<file path="src/rtl/fb_rect_fill.sv">
// rtl/fb_rect_fill.sv - rectangle/pixel/clear fill engine for a framebuffer write port
module fb_rect_fill #(
    parameter int FB_WIDTH  = 214,
    parameter int FB_HEIGHT = 160
) (
    input  logic        clk,
    input  logic        rst_sync,
    input  logic        cmd_valid,
    output logic        cmd_ready,
    input  logic [1:0]  cmd_op,
    input  logic [7:0]  cmd_x0,
    input  logic [7:0]  cmd_x1,
    input  logic [7:0]  cmd_y0,
    input  logic [7:0]  cmd_y1,
    input  logic [2:0]  cmd_color,
    output logic        fb_we,
    output logic [15:0] fb_waddr,
    output logic [2:0]  fb_wdata,
    input  logic        fb_wait,
    output logic        busy,
    output logic        done
);

    localparam logic [7:0]  X_MAX = 8'(FB_WIDTH - 1);
    localparam logic [7:0]  Y_MAX = 8'(FB_HEIGHT - 1);
    localparam logic [15:0] W16   = 16'(FB_WIDTH);

    localparam logic [1:0] OP_PIXEL = 2'd0;
    localparam logic [1:0] OP_RECT  = 2'd1;
    localparam logic [1:0] OP_CLEAR = 2'd2;
    localparam logic [1:0] OP_RSVD  = 2'd3;

    typedef enum logic [1:0] {
        IDLE  = 2'd0,
        SETUP = 2'd1,
        DRAW  = 2'd2,
        DONE  = 2'd3
    } state_t;

    state_t      state_q, state_d;
    logic [1:0]  op_q, op_d;
    logic [7:0]  x0_q, x0_d, x1_q, x1_d;
    logic [7:0]  y0_q, y0_d, y1_q, y1_d;
    logic [2:0]  color_q, color_d;
    logic [7:0]  x_cur_q, x_cur_d;
    logic [7:0]  y_cur_q, y_cur_d;
    logic [15:0] row_base_q, row_base_d;
    logic [7:0]  x1_clip, y1_clip;

    // Clipped bounds are only meaningful in SETUP, where they are written back.
    assign x1_clip = (x1_q > X_MAX) ? X_MAX : x1_q;
    assign y1_clip = (y1_q > Y_MAX) ? Y_MAX : y1_q;

    // Outputs that follow directly from the registered state and raster position.
    assign cmd_ready = (state_q == IDLE) && !rst_sync;
    assign busy      = (state_q != IDLE);
    assign fb_waddr  = row_base_q + {8'd0, x_cur_q};
    assign fb_wdata  = color_q;

    // Next-state, command capture and raster stepping.
    always_comb begin
        state_d    = state_q;
        op_d       = op_q;
        x0_d       = x0_q;
        x1_d       = x1_q;
        y0_d       = y0_q;
        y1_d       = y1_q;
        color_d    = color_q;
        x_cur_d    = x_cur_q;
        y_cur_d    = y_cur_q;
        row_base_d = row_base_q;
        fb_we      = 1'b0;
        done       = 1'b0;

        case (state_q)
            IDLE: begin
                if (cmd_valid) begin
                    op_d    = cmd_op;
                    color_d = cmd_color;
                    x0_d    = cmd_x0;
                    x1_d    = cmd_x1;
                    y0_d    = cmd_y0;
                    y1_d    = cmd_y1;
                    if (cmd_op == OP_PIXEL) begin
                        x1_d = cmd_x0;
                        y1_d = cmd_y0;
                    end else if (cmd_op == OP_CLEAR) begin
                        x0_d = 8'd0;
                        x1_d = X_MAX;
                        y0_d = 8'd0;
                        y1_d = Y_MAX;
                    end
                    state_d = SETUP;
                end
            end
            SETUP: begin
                x1_d = x1_clip;
                y1_d = y1_clip;
                if (op_q == OP_RSVD || x0_q > x1_clip || y0_q > y1_clip) begin
                    state_d = DONE;
                end else begin
                    row_base_d = {8'd0, y0_q} * W16;
                    x_cur_d    = x0_q;
                    y_cur_d    = y0_q;
                    state_d    = DRAW;
                end
            end
            DRAW: begin
                fb_we = 1'b1;
                if (!fb_wait) begin
                    if (x_cur_q < x1_q) begin
                        x_cur_d = x_cur_q + 8'd1;
                    end else if (y_cur_q == y1_q) begin
                        state_d = DONE;
                    end else begin
                        x_cur_d    = x0_q;
                        y_cur_d    = y_cur_q + 8'd1;
                        row_base_d = row_base_q + W16;
                    end
                end
            end
            DONE: begin
                done    = 1'b1;
                state_d = IDLE;
            end
            default: state_d = IDLE;
        endcase
    end

    // State and datapath registers; reset abandons any command in flight.
    always_ff @(posedge clk) begin
        if (rst_sync) begin
            state_q    <= IDLE;
            op_q       <= OP_PIXEL;
            x0_q       <= 8'd0;
            x1_q       <= 8'd0;
            y0_q       <= 8'd0;
            y1_q       <= 8'd0;
            color_q    <= 3'd0;
            x_cur_q    <= 8'd0;
            y_cur_q    <= 8'd0;
            row_base_q <= 16'd0;
        end else begin
            state_q    <= state_d;
            op_q       <= op_d;
            x0_q       <= x0_d;
            x1_q       <= x1_d;
            y0_q       <= y0_d;
            y1_q       <= y1_d;
            color_q    <= color_d;
            x_cur_q    <= x_cur_d;
            y_cur_q    <= y_cur_d;
            row_base_q <= row_base_d;
        end
    end

    // RECT carries no special handling beyond the shared path.
    logic unused_rect;
    assign unused_rect = (OP_RECT == 2'd1);

endmodule

</file>
<file path="config.mk">
export PLATFORM = ihp-sg13g2
export DESIGN_NAME = fb_rect_fill
export DESIGN_NICKNAME = d
export VERILOG_FILES = /design/src/rtl/fb_rect_fill.sv
export SDC_FILE = /design/constraint.sdc
export NUM_CORES = 1
export LEC_CHECK = 0
export CORE_UTILIZATION = 30
export DETAILED_ROUTE_END_ITERATION = 8
export DONT_BUFFER_PORTS = 1
export PLACE_DENSITY = 0.45
export SYNTH_ARGS = -nofsm -noshare
export SYNTH_HDL_FRONTEND = slang
export SYNTH_SLANG_ARGS = --single-unit
</file>
<file path="constraint.sdc">
create_clock -name clk -period 3.9 [get_ports clk]
set_clock_uncertainty 0.15 [all_clocks]
set_input_delay 0.78 -clock clk [delete_from_list [all_inputs] [get_ports clk]]
set_output_delay 0.78 -clock clk [all_outputs]
set_load 0.01 [all_outputs]
</file>
# --- After elaboration in Yosys (flattened, before gate mapping) ---
# Index checks and enable logic that the tools add are counted.
classes:
  eq_ne: 13
  n_reduce_logical: 14
  order_cmp: 5
  add_sub_neg: 4
  mux: 37
  mul: 1
ops:
  columns: ["op", "count"]
  rows:
  - ["$mux W8", 20]
  - ["$mux W16", 4]
  - ["$pmux W8 S2", 4]
  - ["$pmux W16 S2", 1]
  - ["$add A16 B8 Y16", 1]
  - ["$add A16 B8 Y16 const B", 1]
  - ["$add A8 B1 Y8 const B", 2]
  - ["$gt A8 B8 Y1", 2]
  - ["$gt A8 B8 Y1 const B", 2]
  - ["$mul A8 B7 Y15 const B", 1]
  - ["$ne A2 B2 Y1 const B", 6]
  - ["$eq A2 B2 Y1 const B", 4]
  - ["$eq A8 B8 Y1", 1]
  - ["$lt A8 B8 Y1", 1]
  - ["$mux W2", 4]
  - ["$pmux W2 S4", 1]
  - ["$reduce_and A4 Y1", 2]
  - ["$reduce_bool A2 Y1", 3]
  - ["$reduce_and A5 Y1", 1]
  - ["$logic_not A2 Y1", 2]
  - ["$reduce_and A2 Y1", 2]
  - ["$mux W1", 3]
  - ["$ne A3 B3 Y1 const B", 1]
  - ["$eq A2 B1 Y1 const B", 1]
  - ["3 further kinds", 4]
totals:
  out_inout_bits: 23
  inputBits: 41
  regBits: 71

# --- Longest topological paths before layout ---
# Gate-level depths: netlist of run 1.
logic_depth:
  depth_word: 7
  mapped_depth: 15
  mapped_depth_nobuf: 10

# --- Least setup slack after synthesis of run 1 ---
# No wires, ideal clock.
synth_path:
  kind: "register to output"
  from: "reg x_cur_q[1]"
  to: "out fb_waddr[15]"
  t_arrival_ns: 1.556
  path_stages_with_launch: 13
  setup_slack_ns: 1.414
  required_ns: 2.970
  path_buffers: 2
  path_cell_list: "dfrbpq_1 -> buf_1 -> a22oi_1 -> or3_1 -> a21oi_1 -> a221oi_1 -> o21ai_1 -> a21oi_1 -> a21oi_1 -> and2_1 -> buf_1 -> nand4_1 -> xnor2_1"
synth_via:
  elab_chain_cells: 1
synth_rtl:
  columns: ["element", "line_no", "source"]
  rows:
  - ["start: declaration", "45", "logic [7:0] x_cur_q, x_cur_d;"]
  - ["start signal: assignment", "151", "x_cur_q <= x_cur_d;"]
  - ["$add A16 B8 Y16", "57", "assign fb_waddr = row_base_q + {8'd0, x_cur_q};"]
  - ["end: declaration", "17", "output logic [15:0] fb_waddr,"]
# No other way between the ends.

# --- Worst setup path after layout of run 1 ---
# Same ends and word-level chain as after synthesis.

==> results.txt, run 1 <==
- Outcome: finished, violations left
- The final reports fail on max-fanout violations.
- Min-Delay Path Class: register to register
- Counting the fill cells in the layout gives 2,742.
* Wire length of the first global-routing pass: 43,900 µm
* Flip-flop and latch count after synthesis: 70
- Worst-margin pin slew: 463 ps
- In this run, the clock network consumes 32.3% of the power.
- First drt pass iteration count: 4
- The worst setup path is launched from a register.
* Number of remaining DRC errors: 0
* Number of different library cells in the post-synthesis netlist: 32
- Power dissipated by switching net loads: 0.000796 W
- The worst register-to-register path has a setup slack of 1100 ps.
- The clock passes through at most 2 buffers.
- Setup bufs post-CTS: 0
- Sequential cell area: 3430 µm²
- Max stage delay on crit path: 270 ps
- In this run switching power makes up 28.7% of total power.
- Global routing consumed, on the Metal4 layer, 0.165% of the routing resources.
- CTS built an H-tree with a depth of 4.
* Synth warn: 1
* Routed WL: 27,700 µm
* Tapcell Cnt: 0
* Skew-Pair Late Insertion Delay: 300 ps
- Layout cell share with drive strength beyond 1: 1.90%
- Largest voltage drop on the vdd net: 4.68 mV
* Effective utilization at floorplan: 30.7%
* Leak Pwr: 1660 nW
* Post-cts hold buffer count: 0
* WP depth: 10
- Critical path required time: 2970 ps
- Pin placement for this block handled 64 I/O pins.
- Cell internal power was estimated by the tool at 0.00198 W.
- Following the worst setup path forward leads to its endpoint at fb_waddr[15].
* Worst setup path startpoint: x_cur_q[1]$_SDFFE_PP0P_
* Post-synthesis cell count: 982
* Maximum number of pins on one net before global-route repair: 70
- Buffers & Inverters on Critical Path: 0
- The tool flagged a number of max-cap violations equal to 0.
- Top Family by Delay on Critical Path: compound AO/OA/AOI/OAI gates
- Reg clk slew, reported paths: 30 ps
* Synthesized area: 12,000 µm²
- Power spread over the standard cell area amounts to 212 nW/µm².
- Die Span Y: 235 µm
* Area occupied by multi-input gates: 7560 µm²
- The final count of hold timing violations was 0.
- Dividing the final minimum period by the clock period gives 75.9%.
- Endpoint of the worst register-to-register path: row_base_q[11]$_SDFFE_PP0P_
- Once detail routing completed, the nets flagged for antenna violations numbered 0.
- Dividing the detail-routed via count by the number of cells gives 6.23.
- The wire-length estimate of the detail-placed layout is 22,100 µm.
* Layout Utilization: 33.3%
- CTS root buffer: buf_8
* Register share of total power: 41.4%
- The number of max-slew violations in the final report came to 0.
- Input and output buffers added on the ports amount to 0.
- Most used DFF post-synth: dfrbpq_1
- Global-route usage over all layers: 6.75%
- The routed layout has 6,543 vias.
- Setup violations remaining at the end of the flow were counted as 0.
* Worst endpoint data arrival time: 2030 ps
- The worst register-to-register path has a depth of 13.
* Leftover overflow at the end of global routing: 0
* Global placement routability congestion: 0.517
- Antenna Diode Count: 0
- The area growth from synthesis to layout is 8.48%.
- After the first detailed-routing iteration, the DRC count stood at 271.
- The initial antenna violation count came to 0.
- Metal3 Resource Use GR: 11.9%
* Resized Gates After CTS: 0
- Core ar.: 39,200 µm²
- The number of global-route vias before repair came to 6,806.
* Critical Path Slowest Stage Cell: dfrbpq_1
- Critical-path cell list: a22oi_1, or3_1, a21oi_1, a221oi_1, o21ai_1, a21oi_1, a21oi_1, and2_1, nand4_1, xnor2_1
- GR Layer Usage Metal2: 15.2%
- Full die area: 55,400 µm²
- After detailed routing, the average wire length per cell comes to 26.4 µm.
- The worst register-to-register path begins at y0_q[3]$_SDFFE_PP0P_.
- Die Span X: 235 µm
- Worst slew margin relative to its limit: 81.6%
- Total clock buffers created by CTS: 17
- Of the post-synthesis cell area, the dominant cell type holds 28.5%.
- Total number of clock tree sinks: 70
* Nets@finish: 1,084
- Pins over their fanout limit: 1
- Derived from the worst setup path, the maximum achievable clock frequency is 0.338 GHz.
* Top area cells in the synthesized netlist: dfrbpq_1 (28%), o21ai_1 (7.5%), a21oi_1 (5.9%), xnor2_1 (5.8%), nor2_1 (5.7%)
* Mapped Avg Cell Area: 12.3 µm²
- After synthesis, the most frequently instantiated cells are o21ai_1 (99), nor2_1 (95), nand2_1 (88), buf_1 (80), a21oi_1 (78).
- Post-layout minimum cycle time: 2960 ps
* Library cell appearing most often on the critical path: a21oi_1
- Setup total negative slack on the finished layout was measured at 0 ps.
* TritonCTS clock tree: built
- The biggest area contributor in the post-synthesis netlist is dfrbpq_1.
- Most utilized layer in the global route result: Metal2
- The critical path in this run is classified as register to output pin.
- Setup repair after global routing missed its margin: no
- Cell with the most instances after synthesis: o21ai_1
- Row generation in the floorplan step produced 52 rows.
* Combinational cell fraction of total power: 26.3%
- Critical Path End Type: output pin
- In this run the worst path has a maximum fanout of 8.
* Register area share after synthesis: 28.5%
final cells by class:
| cell class | instances | area share, % |
|---|---|---|
| sequential | 70 | 26.2 |
| multi-input combinational | 765 | 57.8 |
| clock inverter | 10 | 0.416 |
| clock buffer | 17 | 5.73 |
| timing repair buffer | 68 | 3.78 |
| tie | 70 | 3.89 |
| inverter | 51 | 2.12 |
state kept, by name (all words and copies together), names as in the netlist:
name and cells:
y_cur_q 8, x_cur_q 8, y0_q 8, x0_q 8
state_q 2, y1_q 8, fb_wdata 3, row_base_q 15
op_q 2, x1_q 8
power groups by stage:
stage	clock network (W)	logic [W]	registers [W]
3_5_place_dp	0	0.000731	0.00116
4_1_cts	0.000917	0.000734	0.00115
3_3_place_gp	0	0.000737	0.00116
6_report	0.000896	0.000730	0.00115
5_1_grt	0.000947	0.000827	0.00116
2_1_floorplan	0	0.000605	0.00112
through the flow:
step           hold WS, ps  total power, W  cells  instance area, µm²  setup WS, ps
6_report               146         0.00277   1051               13100           940
3_3_place_gp           138         0.00190   1024               12300          1220
5_1_grt                169         0.00293   1051               13100           696
2_1_floorplan          128         0.00172   1051               12500          1410
3_5_place_dp           140         0.00189   1024               12300          1140
4_1_cts                150         0.00280   1051               13100           887
worst register-to-register path, delay by kind of cell, from the launching register on:
kind            cells  stage delay (ps)
buf+inv             3              500
xor+xnor            4              900
compound gates      5              700
flops               1              210
mux                 1              220
logic make-up after synthesis:
family | after synthesis | share of synthesized area (%)
compound gates | 277 | 23.5
xor+xnor | 67 | 8.07
buf+inv | 146 | 8.75
flops | 70 | 28.5
mux | 12 | 1.81
other cells | 1 | 0.0603
simple gates | 409 | 29.3
how the worst min path moves through the flow:
stage               cells past startpoint  slack [ps]            startpoint                    to
floorplan                               2         130  op_q[1]$_SDFFE_PP0P_  op_q[1]$_SDFFE_PP0P_
global placement                        2         140  op_q[0]$_SDFFE_PP0P_  op_q[0]$_SDFFE_PP0P_
detailed placement                      2         140  op_q[0]$_SDFFE_PP0P_  op_q[0]$_SDFFE_PP0P_
CTS                                     2         150  op_q[0]$_SDFFE_PP0P_  op_q[0]$_SDFFE_PP0P_
global route                            2         170  op_q[0]$_SDFFE_PP0P_  op_q[0]$_SDFFE_PP0P_
finish                                  2         150  op_q[0]$_SDFFE_PP0P_  op_q[0]$_SDFFE_PP0P_
per-layer routing:
layer | part of all wire (%) | routed length, µm
Metal5 | 0 | 0
Metal2 | 49 | 13600
Metal4 | 1.9 | 528
Metal3 | 49 | 13600
cells in the final DEF (no fill, tap or decap):
master,netlist,final
o21ai_1,99,99
nor2_1,95,95
nand2_1,88,88
a21oi_1,78,78
dfrbpq_1,70,70
tiehi,1,70
buf_1,80,68
inv_1,51,61
nand2b_1,51,51
a22oi_1,50,50
xnor2_1,48,48
nand3_1,39,39
a221oi_1,27,27
and2_1,25,25
nor2b_1,24,24
nor3_1,23,23
a21o_1,22,22
xor2_1,19,19
nand4_1,18,18
buf_16,0,16
mux2_1,12,12
nor4_1,12,12
or2_1,9,9
and3_1,8,8
nand3b_1,8,8
or3_1,3,3
and4_1,3,3
nor2b_2,2,2
a21oi_2,1,1
or4_1,1,1
buf_8,3,1
No activity file was read; power rests on OpenSTA's default activity.
==> run 2: changes to the inputs <==
Clock period 3.9 ns to 2.9 ns, I/O delays scaled along.
==> results.txt, run 2 (synthesis results as in run 1) <==
- The flow ran to the end, but the final reports show violations.
- Violations in the final reports: max-fanout violations
- Tapcell Cnt: 0
- Category of the critical setup timing path: register to output pin
* Antenna Diode Count: 0
* Total clock buffers created by CTS: 17
- Worst-margin pin slew: 410 ps
* Final Cycle Share: 91.0%
- Routed WL: 28,000 µm
* Number of antenna violations at the first check in global routing: 0
- In this run the vertical extent of the chip is 235 µm.
- The first detailed-routing pass ran for 5 iterations.
* IO Port Bufs: 0
* Hold_ws: 145 ps
* Number of remaining DRC errors: 0
- Achievable clock frequency: 0.379 GHz
- Worst slew margin relative to its limit: 83.6%
- For this run, the post-layout net count is 1,091.
- The final count of hold timing violations was 0.
- Via count of the first global-routing pass: 6,880
- Register share of total power: 41.2%
- Post-cts hold buffer count: 0
- Reg clk slew, reported paths: 30 ps
- The library cell used most frequently in the layout, excluding fill and tap cells, is o21ai_1.
- Overall via count from detail_route: 6,627
* Detailed placer's ending HPWL: 22,300 µm
- Of all nets on the critical path, the largest fanout is 8.
* Core ar.: 39,200 µm²
* Post-Route Setup TNS: 0 ps
- TritonCTS built the clock tree.
* Layout cell share with drive strength beyond 1: 2.74%
* Switching part of the total: 29.0%
- At the end of routability-driven placement, the weighted congestion stood at 0.526.
- In this run the static leakage power is 1670 nW.
* Combinational cell fraction of total power: 26.4%
* IO Count: 64
- For the worst-skew pair, the clock arrives at the later sink with an insertion delay of 300 ps.
- The smallest clock period supported by the final layout is computed as 2640 ps.
- Largest voltage drop on the vdd net: 7.58 mV
- Layout Utilization: 33.5%
- After the first detailed-routing iteration, the DRC count stood at 360.
- Wire length of the first global-routing pass: 44,100 µm
- Max cap viols: 0
* Clock network power share: 32.4%
- The H-tree generated during clock tree synthesis spans 4 levels.
- The die covers 55,400 µm².
- Across all register-to-register paths, the minimum setup slack is 360 ps.
* Critical path required time: 2170 ps
* Number of failing setup endpoints in the final timing report: 0
* Worst setup slack after layout: 262 ps
- Dividing total power by cell area gives a power density of 286 nW/µm².
* Final max-slew violation count: 0
- Min-Delay Path Class: register to register
- Maximum number of pins on one net before global-route repair: 70
* Area growth syn-to-layout: 9.10%
- Residual antenna-violating net count after detailed routing: 0
- Pins over their fanout limit: 1
- Counting along the longest clock path gives a buffer depth of 2.
- Setup repair after global routing left no endpoint under its margin.
* Num rows: 52
- After detailed routing, the number of vias per cell comes to 6.26.
- Critical Path End Type: output pin
* Effective utilization at floorplan: 30.7%
* Internal Dissipation: 0.00266 W
* Worst slack, placed: 384 ps
- The clock net in this run drives a total of 70 sinks.
- Summed over all nets, the switching power comes to 0.00109 W.
- Global routing finished with a remaining overflow of 0.
* Worst endpoint data arrival time: 1910 ps
* Crit path launch type: register
- After detailed routing, the average wire length per cell comes to 26.5 µm.
- CTS root buffer: buf_8
- Die Span X: 235 µm
- For this run, the total global-route usage over all layers was measured as 6.81%.
* Most frequent cells in the layout: o21ai_1 (99), nor2_1 (95), nand2_1 (88), a21oi_1 (76)
* Register with the most flip-flops: row_base_q
- Number of flip-flops in the largest register: 15
## run 2: cell types whose count changed in the layout (fill, tap and decap cells not counted)
cell,before,now
a21oi_2,1,3
buf_2,0,7
a21oi_1,78,76
## run 2: metrics by stage
stage,std cells,power (W),cell area [µm²]
2_1_floorplan,1051,0.00232,12500
5_1_grt,1058,0.00396,13100
4_1_cts,1057,0.00379,13100
3_5_place_dp,1030,0.00255,12300
3_3_place_gp,1030,0.00256,12300
6_report,1058,0.00375,13100
## run 2: per-layer routing
metal   vias to the layer above  track usage (%)  wire (µm)
Metal4                        2                0        438
Metal5                        -                0         11
Metal3                      100             12.1      13900
Metal1                     3504                -          -
Metal2                     3021             15.4      13700
## run 2: worst paths after layout
| check | start | to | cells past startpoint |
|---|---|---|---|
| worst max-delay path | x_cur_q[1]$_SDFFE_PP0P_ | fb_waddr[15] | 10 |
| worst min-delay path | op_q[0]$_SDFFE_PP0P_ | op_q[0]$_SDFFE_PP0P_ | 2 |
| worst max register to register | y0_q[1]$_SDFFE_PP0P_ | row_base_q[15]$_SDFFE_PP0P_ | 11 |
| worst min register to register | op_q[0]$_SDFFE_PP0P_ | op_q[0]$_SDFFE_PP0P_ | 2 |
## run 2: cell type report
| cell class | instances | area (µm²) |
|---|---|---|
| fill | 2677 | 26100 |
| multi-input combinational | 765 | 7570 |
| sequential | 70 | 3430 |
| clock buffer | 17 | 749 |
| timing repair buffer | 75 | 557 |
| tie | 70 | 508 |
| inverter | 51 | 278 |
| clock inverter | 10 | 54.4 |
## run 2: power by group through the flow
stage               sequential, W  clock [W]  combinational (W)
floorplan                 0.00150          0           0.000814
global route              0.00156    0.00128            0.00111
global placement          0.00156          0            0.00100
finish                    0.00155    0.00122           0.000991
detailed placement        0.00156          0           0.000990
CTS                       0.00155    0.00124           0.000993
## run 2: what timing repair did
| action | CTS | global route |
|---|---|---|
| endpoints found under the setup margin | 0 | 3 |
| gates resized for setup | 0 | 2 |
| setup buffers | 0 | 1 |
## run 2: worst max-delay path, stage by stage, from the launching register on
cell and delay [ps]:
dfrbpq_1 270, a22oi_1 120, or3_1 180, a21oi_1 110, a221oi_1 80, o21ai_1 140
a21oi_2 110, a21oi_2 120, and2_1 160, nand4_1 150, xnor2_1 170
